===== src/rtl/instr_fetch_pkg.sv =====
// Shared fetch-sequencer definitions: the state encoding is reused by the CPU sequencer.
package instr_fetch_pkg;

  localparam int INSTR_W = 16;

  typedef enum logic [1:0] {
    IDLE    = 2'd0,
    REQ     = 2'd1,
    DISCARD = 2'd2,
    HOLD    = 2'd3
  } fetch_state_e;

endpackage


===== src/rtl/instr_fetch.sv =====
// Instruction fetch unit: reads one word per PC value from the ROM and buffers it
// until the CPU takes it, dropping responses made stale by a jump (flush).
module instr_fetch
  import instr_fetch_pkg::*;
#(
  parameter int ADDR_W = 16
) (
  input  logic               clk,
  input  logic               reset,
  input  logic [ADDR_W-1:0]  pc,
  input  logic               flush,
  output logic               rom_req,
  output logic [ADDR_W-1:0]  rom_addr,
  input  logic               rom_ack,
  input  logic [INSTR_W-1:0] rom_data,
  output logic [INSTR_W-1:0] instr,
  output logic [ADDR_W-1:0]  instr_addr,
  output logic               instr_valid,
  input  logic               instr_ready,
  output logic               pc_inc
);

  fetch_state_e       state_q, state_d;
  logic [ADDR_W-1:0]  addr_q, addr_d;
  logic [INSTR_W-1:0] instr_q, instr_d;
  logic [ADDR_W-1:0]  instrAddr_q, instrAddr_d;

  always_ff @(posedge clk or posedge reset) begin
    if (reset) begin
      state_q     <= IDLE;
      addr_q      <= '0;
      instr_q     <= '0;
      instrAddr_q <= '0;
    end else begin
      state_q     <= state_d;
      addr_q      <= addr_d;
      instr_q     <= instr_d;
      instrAddr_q <= instrAddr_d;
    end
  end

  // Every entry into REQ captures the fetch address; a started ROM read is never
  // aborted, so a flush mid-read waits in DISCARD for the ack before refetching.
  always_comb begin
    state_d     = state_q;
    addr_d      = addr_q;
    instr_d     = instr_q;
    instrAddr_d = instrAddr_q;
    rom_req     = 1'b0;
    instr_valid = 1'b0;
    case (state_q)
      IDLE: begin
        state_d = REQ;
        addr_d  = pc;
      end
      REQ: begin
        rom_req = 1'b1;
        if (rom_ack && flush) begin
          addr_d = pc;
        end else if (rom_ack) begin
          instr_d     = rom_data;
          instrAddr_d = addr_q;
          state_d     = HOLD;
        end else if (flush) begin
          state_d = DISCARD;
        end
      end
      DISCARD: begin
        rom_req = 1'b1;
        if (rom_ack) begin
          state_d = REQ;
          addr_d  = pc;
        end
      end
      HOLD: begin
        instr_valid = 1'b1;
        if (flush) begin
          state_d = REQ;
          addr_d  = pc;
        end else if (instr_ready) begin
          // The PC increments on this same edge, so fetch its post-increment value.
          state_d = REQ;
          addr_d  = pc + ADDR_W'(1);
        end
      end
      default: state_d = IDLE;
    endcase
  end

  assign pc_inc     = instr_valid & instr_ready & ~flush;
  assign rom_addr   = addr_q;
  assign instr      = instr_q;
  assign instr_addr = instrAddr_q;

endmodule


===== config.mk =====
export PLATFORM = ihp-sg13g2
export DESIGN_NAME = instr_fetch
export DESIGN_NICKNAME = d
export VERILOG_FILES = /design/src/rtl/instr_fetch_pkg.sv /design/src/rtl/instr_fetch.sv
export SDC_FILE = /design/constraint.sdc
export NUM_CORES = 1
export LEC_CHECK = 0
export BUFFER_PORTS_ARGS = -buffer_cell sg13g2_buf_2
export CORE_ASPECT_RATIO = 0.6
export CORE_MARGIN = 20
export CORE_UTILIZATION = 30
export DETAILED_ROUTE_END_ITERATION = 8
export PLACE_DENSITY_LB_ADDON = 0.2
export SLEW_MARGIN = 20
export SYNTH_ARGS = -nofsm -noshare
export SYNTH_HDL_FRONTEND = slang
export SYNTH_SLANG_ARGS = --single-unit

===== constraint.sdc =====
create_clock -name clk -period 1.3 [get_ports clk]
set_input_delay 0.065 -clock clk [delete_from_list [all_inputs] [get_ports clk]]
set_output_delay 0.065 -clock clk [all_outputs]
set_load 0.02 [all_outputs]

# After elaboration in Yosys (flattened, before gate mapping)
# Index checks and enable logic that the tools add are counted.
dict set report classes {
  n_bitwise 4
  mux 14
  shifts 0
  multipliers 0
  eq_ne 8
  reduce_logical 6
  div_mod_pow 0
  n_addsub 1
  order_cmp 0
}
# op count
set op_table {}
lappend op_table {{two-way mux 16 bit} 4}
lappend op_table {{one-hot mux 16 bit (4 select lines)} 1}
lappend op_table {{adder 16 x 1 -> 16 bit (second input constant)} 1}
lappend op_table {{two-way mux 2 bit} 6}
lappend op_table {{one-hot mux 2 bit (4 select lines)} 1}
lappend op_table {{!= test 2 bit (second input constant)} 3}
lappend op_table {{!= test 3 bit (second input constant)} 2}
lappend op_table {{AND reduction 3 bit} 2}
lappend op_table {{== test 2 bit (second input constant)} 2}
lappend op_table {{AND reduction 4 bit} 1}
lappend op_table {{bitwise AND 1 bit} 2}
lappend op_table {{== test 2 x 1 -> 1 bit (second input constant)} 1}
lappend op_table {{logical NOT 2 bit} 1}
lappend op_table {{two-way mux 1 bit} 2}
lappend op_table {{inverter 1 bit} 2}
lappend op_table {{OR reduction 2 bit} 1}
lappend op_table {{logical AND 1 bit} 1}
dict set report word_totals {
  mem_count 0
  latch_bits 0
  output_inout_bits 51
  elab_cells 37
  romBits 0
  regBits 50
  ram_bits 0
  input_bits 37
}

# Longest topological paths before layout
# Gate-level depths: netlist of the first run.
dict set report logic_depth {
  ltp_word 4
  mapped_depth 7
  ltp_nobuf 5
}

# Worst setup path before layout of the first run
# No wires, ideal clock.
dict set report synth_timing {
  path_kind {flip-flop to flip-flop}
  start {register state_q[0]}
  end {register addr_q[15], in the netlist rom_addr[15]}
  arrival_ps 962
  stages_incl_launch_ff 8
  required_time_ps 1172
  synth_period_minus_slack_ps 1091
  path_buffers 2
  slack_ps 209
  setup_ps 128
  path_cell_list {dfrbpq_1 -> buf_8 -> nand3b_1 -> buf_4 -> nor4_2 -> nand4_1 -> xor2_1 -> o21ai_1}
}
dict set report synth_between {
  elab_chain_cells 3
  elab_cells_between_ends 9
  cone_classes {eq/ne: 6; mux: 1; reduce/logical: 2}
}
# element line_no
set synth_rtl {}
lappend synth_rtl {{start, declared} instr_fetch.sv:23} ;# fetch_state_e state_q, state_d;
lappend synth_rtl {{start signal, assigned} instr_fetch.sv:35} ;# state_q <= state_d;
lappend synth_rtl {{== test 2 bit / == test 2 x 1 -> 1 bit (equally long branches)} instr_fetch.sv:51} ;# case (state_q)
lappend synth_rtl {{!= test 3 bit (no line) / != test 2 bit (equally long branches)} -}
lappend synth_rtl {{AND reduction 3 bit (no line)} -}
lappend synth_rtl {{end signal, assigned} instr_fetch.sv:36} ;# addr_q <= addr_d;
lappend synth_rtl {{end, declared} instr_fetch.sv:24} ;# logic [ADDR_W-1:0] addr_q, addr_d;
# Parallel ways exist; a longest one is shown, timed or not.
# A chain may end at the register's enable or synchronous reset.

# Final worst setup path of the first run
dict set report layout_timing {
  start {register state_q[1]}
  end {register addr_q[15], in the netlist rom_addr[15]}
}
# The elaborated chain is that of the path after synthesis.

==> results of run 1 <==
==> worst paths after layout <==
check | from | to
hold reg to reg | rom_addr[8] | rom_addr[8]
setup reg to reg | state_q[1] | rom_addr[15]
min in group asynchronous | reset | instr[7]
hold / removal | rom_data[14] | instr[14]
max in group asynchronous | reset | rom_addr[4]
setup / recovery | state_q[1] | rom_addr[15]
==> cell usage in the layout (no fill, tap or decap) <==
cell type and n:
buf_2 92, dfrbpq_1 50, mux2_1 32, nand2_1 27, o21ai_1 20, buf_1 18, buf_8 11, inv_1 10
xor2_1 10, xnor2_1 7, nor2_1 6, nand3_1 6, and3_1 3, nand2b_1 2, nand3b_1 2, nor3_2 2
and2_1 2, nand4_1 2, a21o_1 1, a21oi_1 1, nor4_2 1
==> metal layers <==
layer   GRT usage  routed length (um)  vias to the layer above
Metal5          0                   0                        -
Metal4          0                  12                        0
Metal3     0.0905                4420                        6
Metal2      0.101                4210                      735
Metal1          -                   -                      907
==> cell families (layout without fill, tap and decap cells) <==
logic type | count (synthesis) | in the layout | share of synthesized area
AOI/OAI and AO/OA | 22 | 22 | 0.0500
and+or+nand+nor | 53 | 53 | 0.116
xor gates and xnor gates | 17 | 17 | 0.0607
DFF | 50 | 50 | 0.602
buffers and inverters | 13 | 131 | 0.0286
muxes | 32 | 32 | 0.143
==> power groups by stage <==
stage	Sequential [mW]	Clock (mW)	Combinational, mW
after floorplan	3.51	0	0.506
after global placement	3.19	0	1.54
after detailed placement	3.19	0	1.54
after CTS	3.19	0.931	1.54
after global routing	3.23	0.990	1.63
final	3.17	0.904	1.50
==> layout make-up <==
cell class / instances / area (um^2)
clock buffer: 9 / 212
clock inverter: 6 / 32.7
fill: 827 / 7790
inverter: 4 / 21.8
multi-input combinational: 124 / 1500
sequential: 50 / 2450
timing repair buffer: 112 / 1010
==> per-stage QoR <==
step | instance area, um^2 | power (mW)
final | 5230 | 5.57
after global routing | 5230 | 5.85
after CTS | 5200 | 5.66
after detailed placement | 4950 | 4.74
after global placement | 4950 | 4.73
after floorplan | 4070 | 4.01
==> registers in the layout, indices dropped and copies added (netlist names) <==
register    flops
state_q         2
instr          16
rom_addr       16
instr_addr     16
==> repair_timing <==
action	in CTS	in global routing
hold buffers	0	0
setup buffers	0	2
endpoints found under the setup margin	0	1
==> critical path, cell delays in order, from the launching register on <==
cell	delay [ns]
dfrbpq_1	0.19
nand3b_1	0.22
nor4_2	0.26
nand4_1	0.18
xor2_1	0.13
o21ai_1	0.09
==> run metrics, run 1 <==
status completed; synthesized cell area 4070 um^2; P_leak 515 nW; sw power 1.41 mW; Hold Vio Cnt, Final 0; share of cells above drive strength 1 0.348; gr usage total 0.0477; Avg Cell Area, Syn 21.7 um^2; Yosys top cell area share 0.602; total grt overflow 0; clock tree buffer depth 2; Least-Margin Pin Slew 0.334 ns; max cap viols 0; DR vias 1,648; Seq/Total Area, Yosys 0.602; max_slew headroom 0.867; Worst Hold Class in -> reg; setup TNS 0 ns; clock skew 0.00313 ns; first-pass GRT wire length 12.9 mm; # IOs 88; # nets final 338; DIE HEIGHT 130 um; gpl congestion 0.507; Setup-failing EPs final 0; Crit. End Element flop; Port Buffers 87; WS Path Type reg -> reg; hold_ws 0.0800 ns; crit path time final 1.19 ns; reg2reg path depth 5; ANT nets after route 0; Rows 23; pin count of the biggest net entering global routing 9; post_cts resized 0; Synth Instances 187; hpwl dp 7.08 mm; hold path cells 2; Area growth, synth to finish 28.6%; Max Clock Freq 0.839 GHz; DR DRC count 0; DRT iter0 DRCs 55; die span in x 190 um; yosys warns 1; Finished Layout Cells 305; Syn Nets 224; clock sink total 50; reg-to-reg setup timing slack 0.11 ns; CTS Buf Count 9; H-Tree Depth 3; top post-synthesis cells by count 50 x dfrbpq_1, 32 x mux2_1, 27 x nand2_1; Critical Path Source Type flop; ys flop type dfrbpq_1; CTS tree built; drt wl/cell 28.3 um; die area 24,800 um^2; Place WS 0.0844 ns; max-slew violation count 0; Placed Cells 288; main area contributors after synthesis dfrbpq_1 60%, mux2_1 14%, nand2_1 4.8%; root buffer cell buf_8; # diodes 0; Worst-path clk slew 0.03 ns; #FFs+latches synth 50; Clk Latency, worst-skew pair 0.17 ns; Sw Ratio 0.253; max-fanout violation count 0; initial antenna violation count 0; Worst VDD drop 5.97 mV; count leader, synth dfrbpq_1; PwrDens 1060 nW/um^2; Critical Path RT 1.35 ns; final core utilization 0.402; n_taps 0; vias in the first global route 1,858; Int Pwr 4.16 mW; Synth area leader dfrbpq_1; clock power share 0.162; Max FO, Critical Path 4; Yosys cell types 22; DR pass1 iterations 4; RSZ-0062 raised after global routing false; Tcrit/Tclk final 0.917; Initial Util 0.312; core footprint 13,000 um^2; final worst-path setup slack 0.108 ns; Arr. time, crit path 1.24 ns; Reg power frac 0.569; Comb pwr share 0.268; WL final 8.64 mm; drt via density 5.40
Power figures use the tool's default switching activity.
==> inputs of run 2 (changes only) <==
--- a/config.mk
+++ b/config.mk
@@ -8,7 +8,7 @@
 export BUFFER_PORTS_ARGS = -buffer_cell sg13g2_buf_2
 export CORE_ASPECT_RATIO = 0.6
 export CORE_MARGIN = 20
-export CORE_UTILIZATION = 30
+export CORE_UTILIZATION = 45
 export DETAILED_ROUTE_END_ITERATION = 8
 export PLACE_DENSITY_LB_ADDON = 0.2
 export SLEW_MARGIN = 20
==> run metrics, run 2 (synthesis results as in run 1) <==
DR vias 1,739 (+5.5%); gpl congestion 0.526 (+3.6%); clock skew 0.00437 ns (+0.00124 ns); Worst VDD drop 14.7 mV (+150%); Worst path slowest cell dfrbpq_1; n_taps 0 (unchanged); P_leak 219 nW (-58%); Port Buffers 87 (unchanged); Worst Path Buf+Inv 2 (+2); Setup-failing EPs final 0 (unchanged); Crit. End Element flop; H-Tree Depth 3 (unchanged); min-delay src rom_data[11]; drt via density 5.38 (-0.36%); Worst Hold Class in -> reg; max-slew violation count 0 (unchanged); commonest cells after routing, fill and taps aside 93 x buf_2, 50 x dfrbpq_1, 32 x mux2_1, 27 x nand2_1, 22 x buf_1; Initial Util 0.488 (+0.176); clock sink total 50 (unchanged); ANT nets after route 0 (unchanged); drt wl/cell 26.4 um (-6.7%); Arr. time, crit path 1.35 ns (+0.11 ns); most frequent CP cell buf_1; first-pass GRT wire length 12.4 mm (-3.4%); share of cells above drive strength 1 0.328 (-0.0194); Area growth, synth to finish 32.4%; # nets final 356 (+5.3%); Critical Path RT 1.41 ns (+0.06 ns); Max Clock Freq 0.806 GHz (-3.9%); PwrDens 988 nW/um^2 (-7.3%); setup TNS 0 ns (unchanged); status completed; Rows 18 (-22%); pin count of the biggest net entering global routing 9 (unchanged); core footprint 8330 um^2 (-36%); hold_ws 0.0233 ns (-0.0566 ns); hold path cells 2 (unchanged); die area 18,500 um^2 (-25%); WL final 8.54 mm (-1.2%); Max FO, Critical Path 8 (+4); WS Path Type reg -> reg; root buffer cell buf_4; die span in x 163 um (-14%); DR pass1 iterations 4 (unchanged); # diodes 0 (unchanged); DIE HEIGHT 114 um (-13%); total grt overflow 0 (unchanged); reg2reg path depth 7 (+2); Power, Total 5.32 mW (-4.6%); Least-Margin Pin Slew 0.241 ns (-0.0929 ns); Hold Path Sink instr[11]; Reg2Reg Launch Point state_q[1]; cell family with most CP delay simple AND/OR/NAND/NOR gates; CP max stage delay 0.25 ns (about the same); crit path time final 1.24 ns (+0.0479 ns); DR DRC count 0 (unchanged); RR Endpoint rom_addr[6]; Tcrit/Tclk final 0.954 (+0.0368); max-fanout violation count 0 (unchanged); CTS tree built; Critical Path Source Type flop; commonest non-fill, non-tap cell in the layout buf_2; # IOs 88 (unchanged); final core utilization 0.646 (+0.245); vias in the first global route 1,858 (unchanged); Worst-path clk slew 0.05 ns (+0.02 ns); DRT iter0 DRCs 67 (+22%); gr usage total 0.0621 (+0.0144); reg-to-reg setup timing slack 0.06 ns (-0.05 ns); final worst-path setup slack 0.0599 ns (-0.0479 ns); Hold Vio Cnt, Final 0 (unchanged); hpwl dp 6.61 mm (-6.7%); initial antenna violation count 0 (unchanged); clock tree buffer depth 2 (unchanged); max_slew headroom 0.904 (+0.0370); fillcell total 420 (-49%); CTS Buf Count 9 (unchanged); Place WS 0.110 ns (+0.0256 ns); Clk Latency, worst-skew pair 0.24 ns (+0.07 ns); crit-path cells nand3b_1 > buf_1 > nor3_2 > buf_1 > nand2_1 > xor2_1 > o21ai_1; max cap viols 0 (unchanged)
run 2: cell types whose count changed in the layout (fill, tap and decap cells not counted), sizes merged:
cell,change
dlygate4sd3,+14
buf,+4
run 2: where the power goes:
part / switching (mW) / internal, mW
clock network: 0.334 / 0.269
logic: 0.818 / 0.726
registers: 0.238 / 2.93
total: 1.39 / 3.92
run 2: worst register-to-register path, stage delays in order (launching register included):
cell	delay (ns)
dfrbpq_1	0.25
nand3b_1	0.19
buf_1	0.12
nor3_2	0.13
buf_1	0.14
nand2_1	0.07
xor2_1	0.10
o21ai_1	0.10
run 2: area by class of cell:
type / count / area (um^2) / area share
clock buffers: 9 / 131 / 0.0243
clock inverters: 6 / 32.7 / 0.00607
inverters: 4 / 21.8 / 0.00405
multi-input cells: 124 / 1500 / 0.279
flip-flops and latches: 50 / 2450 / 0.455
repair buffers: 130 / 1250 / 0.232
run 2: repair_timing:
| action | in CTS | in global routing |
|---|---|---|
| endpoints found under the hold margin | 0 | 14 |
| gates resized for setup | 0 | 0 |
| setup endpoints to repair | 0 | 3 |
| setup buffers | 0 | 3 |
| hold buffers | 0 | 14 |
run 2: per-layer routing:
| layer | track usage | up-vias | wire [um] |
|---|---|---|---|
| Metal1 | - | 940 | - |
| Metal2 | 0.149 | 789 | 4610 |
| Metal3 | 0.105 | 10 | 3890 |
| Metal4 | 0 | 0 | 47 |
| Metal5 | 0 | - | 0 |
run 2: worst max-delay path by stage:
stage,from,endpoint,depth (start not counted)
floorplan,reset,instr[0],1
global placement,state_q[1],rom_addr[10],5
detailed placement,state_q[1],rom_addr[15],5
CTS,state_q[1],rom_addr[15],5
global route,state_q[1],rom_addr[6],7
finish,state_q[1],rom_addr[6],7
run 2: stage by stage:
| stage | cell area, um^2 | cells |
|---|---|---|
| global placement | 4970 | 291 |
| detailed placement | 4970 | 291 |
| floorplan | 4070 | 187 |
| finish | 5380 | 323 |
| global route | 5380 | 323 |
| CTS | 5130 | 306 |
==> inputs of run 3 (changes only) <==
--- a/config.mk
+++ b/config.mk
@@ -10,6 +10,7 @@
 export CORE_MARGIN = 20
 export CORE_UTILIZATION = 45
 export DETAILED_ROUTE_END_ITERATION = 8
+export GPL_TIMING_DRIVEN = 0
 export PLACE_DENSITY_LB_ADDON = 0.2
 export SLEW_MARGIN = 20
 export SYNTH_ARGS = -nofsm -noshare
==> run metrics, run 3 (synthesis results as in run 1) <==
commonest cells after routing, fill and taps aside 94 x buf_2, 48 x dfrbpq_1, 32 x mux2_1, 27 x nand2_1, 24 x buf_1; Comb pwr share 0.291 (about the same); Max FO, Critical Path 8 (unchanged); drt via density 5.40 (+0.36%); Worst path slowest cell dfrbpq_2; total grt overflow 0 (unchanged); min-delay src rom_data[10]; max_slew headroom 0.905 (+0.00144); drt wl/cell 26.9 um (+1.6%); max-slew violation count 0 (unchanged); Reg power frac 0.594 (-0.002); final core utilization 0.638 (-0.00806); Least-Margin Pin Slew 0.237 ns (-0.00360 ns); Worst-path clk slew 0.05 ns (about the same); Placed Cells 289 (-0.69%); DR DRC count 0 (unchanged); RSZ-0062 raised after global routing false; Setup-failing EPs final 0 (unchanged); Worst setup startpoint state_q[0]; clock sink total 50 (unchanged); Post-Layout Inst Area 5310 um^2 (-1.2%); CTS Buf Count 9 (unchanged); clock skew 0.0114 ns (+0.00699 ns); n_taps 0 (unchanged); WS Path Type reg -> reg; clock tree buffer depth 2 (unchanged); gr usage total 0.0637 (+0.00164); CTS tree built; Sw Ratio 0.264 (+0.00210); Worst VDD drop 10.1 mV (-32%); Rows 18 (unchanged); Initial Util 0.488 (unchanged); first-pass GRT wire length 12.8 mm (+3.0%); DR vias 1,729 (-0.58%); root buffer cell buf_4; crit-path cells buf_8 > nand3b_1 > buf_4 > nor3_2 > buf_1 > buf_2 > nand3_1 > xor2_1 > o21ai_1; status completed; WL final 8.60 mm (+0.70%); share of cells above drive strength 1 0.350 (+0.0218); Critical Path Source Type flop; # IOs 88 (unchanged); Clk Latency, worst-skew pair 0.24 ns (about the same); CP max stage delay 0.20 ns (-0.05 ns); Hold Vio Cnt, Final 0 (unchanged); gpl congestion 0.518 (-1.4%); Worst Hold Class in -> reg; Area growth, synth to finish 30.7%; max cap viols 0 (unchanged); hpwl dp 6.91 mm (+4.6%); max-fanout violation count 0 (unchanged); DR pass1 iterations 4 (unchanged); hold_ws 0.0255 ns (+0.00220 ns); core footprint 8330 um^2 (unchanged); Critical Path RT 1.41 ns (about the same); Max Clock Freq 0.828 GHz (+2.7%); DRT iter0 DRCs 70 (+4.5%); H-Tree Depth 3 (unchanged); commonest non-fill, non-tap cell in the layout buf_2; Reg2Reg Launch Point state_q[0]; Port Buffers 87 (unchanged); die span in x 163 um (unchanged); Int Pwr 3.93 mW (about the same); initial antenna violation count 0 (unchanged); clock power share 0.114 (about the same); sw power 1.41 mW (+1.1%); vias in the first global route 1,885 (+1.5%); Area after DPL 4960 um^2 (about the same); ANT nets after route 0 (unchanged); P_leak 221 nW (+1.1%); Finished Layout Cells 320 (-0.93%); PwrDens 1000 nW/um^2 (+1.6%); # diodes 0 (unchanged); DIE HEIGHT 114 um (unchanged); Crit. End Element flop; Tcrit/Tclk final 0.929 (-0.0252); pin count of the biggest net entering global routing 9 (unchanged); Arr. time, crit path 1.31 ns (-0.04 ns); die area 18,500 um^2 (unchanged); crit path time final 1.21 ns (-0.0327 ns); # nets final 353 (-0.84%)
==> run 3: per-stage QoR <==
stage	setup WS [ns]	power [mW]	setup TNS, ns
2_1_floorplan	0.153	4.01	0
3_3_place_gp	-0.263	4.71	-12.40
3_5_place_dp	-0.245	4.76	-4.98
4_1_cts	0.0163	5.37	0
6_report	0.0926	5.33	0
5_1_grt	0.00753	5.58	0
==> run 3: worst max-delay path, delay by kind of cell, from the launching register on <==
family	cells	cell delay (ns)
AO/OA/AOI/OAI	1	0.08
buffers and inverters	4	0.37
flip-flops	1	0.20
XOR/XNOR	1	0.11
AND/OR/NAND/NOR	3	0.33
==> run 3: power groups by stage <==
| stage | combinational (mW) | sequential (mW) | clock, mW |
|---|---|---|---|
| final | 1.55 | 3.17 | 0.608 |
| after global routing | 1.68 | 3.22 | 0.680 |
| after CTS | 1.58 | 3.17 | 0.621 |
| after detailed placement | 1.56 | 3.19 | 0 |
| after global placement | 1.52 | 3.18 | 0 |
| after floorplan | 0.506 | 3.51 | 0 |
==> run 3: metal layers <==
layer | GRT usage | wire, um
Metal5 | 0 | 0
Metal2 | 0.148 | 4360
Metal3 | 0.111 | 4200
Metal4 | 0 | 36
==> run 3: layout make-up <==
type                       count  area, um^2
fill                         423        3010
multi-input combinational    124        1500
timing repair buffer         119        1100
buffer                         8        70.8
clock inverter                 6        32.7
clock buffer                   9         131
sequential                    50        2450
inverter                       4        21.8
==> run 3: timing repair <==
action | CTS | global route
resized for setup | 6 | 5
pin swaps | 4 | 4
cloned | 0 | 0
setup endpoints to repair | 30 | 12
hold endpoints to repair | 0 | 5
hold buffers | 0 | 5
setup buffers | 6 | 6
==> run 3: final timing paths <==
check	endpoint	slack [ns]	cells after the start
worst max-delay path	rom_addr[9]	0.09	9
worst min-delay path	instr[10]	0.03	2
worst max register to register	rom_addr[9]	0.09	9
worst min register to register	rom_addr[12]	0.30	2
max in group asynchronous	instr_addr[5]	0.58	5
min in group asynchronous	instr[12]	0.39	4
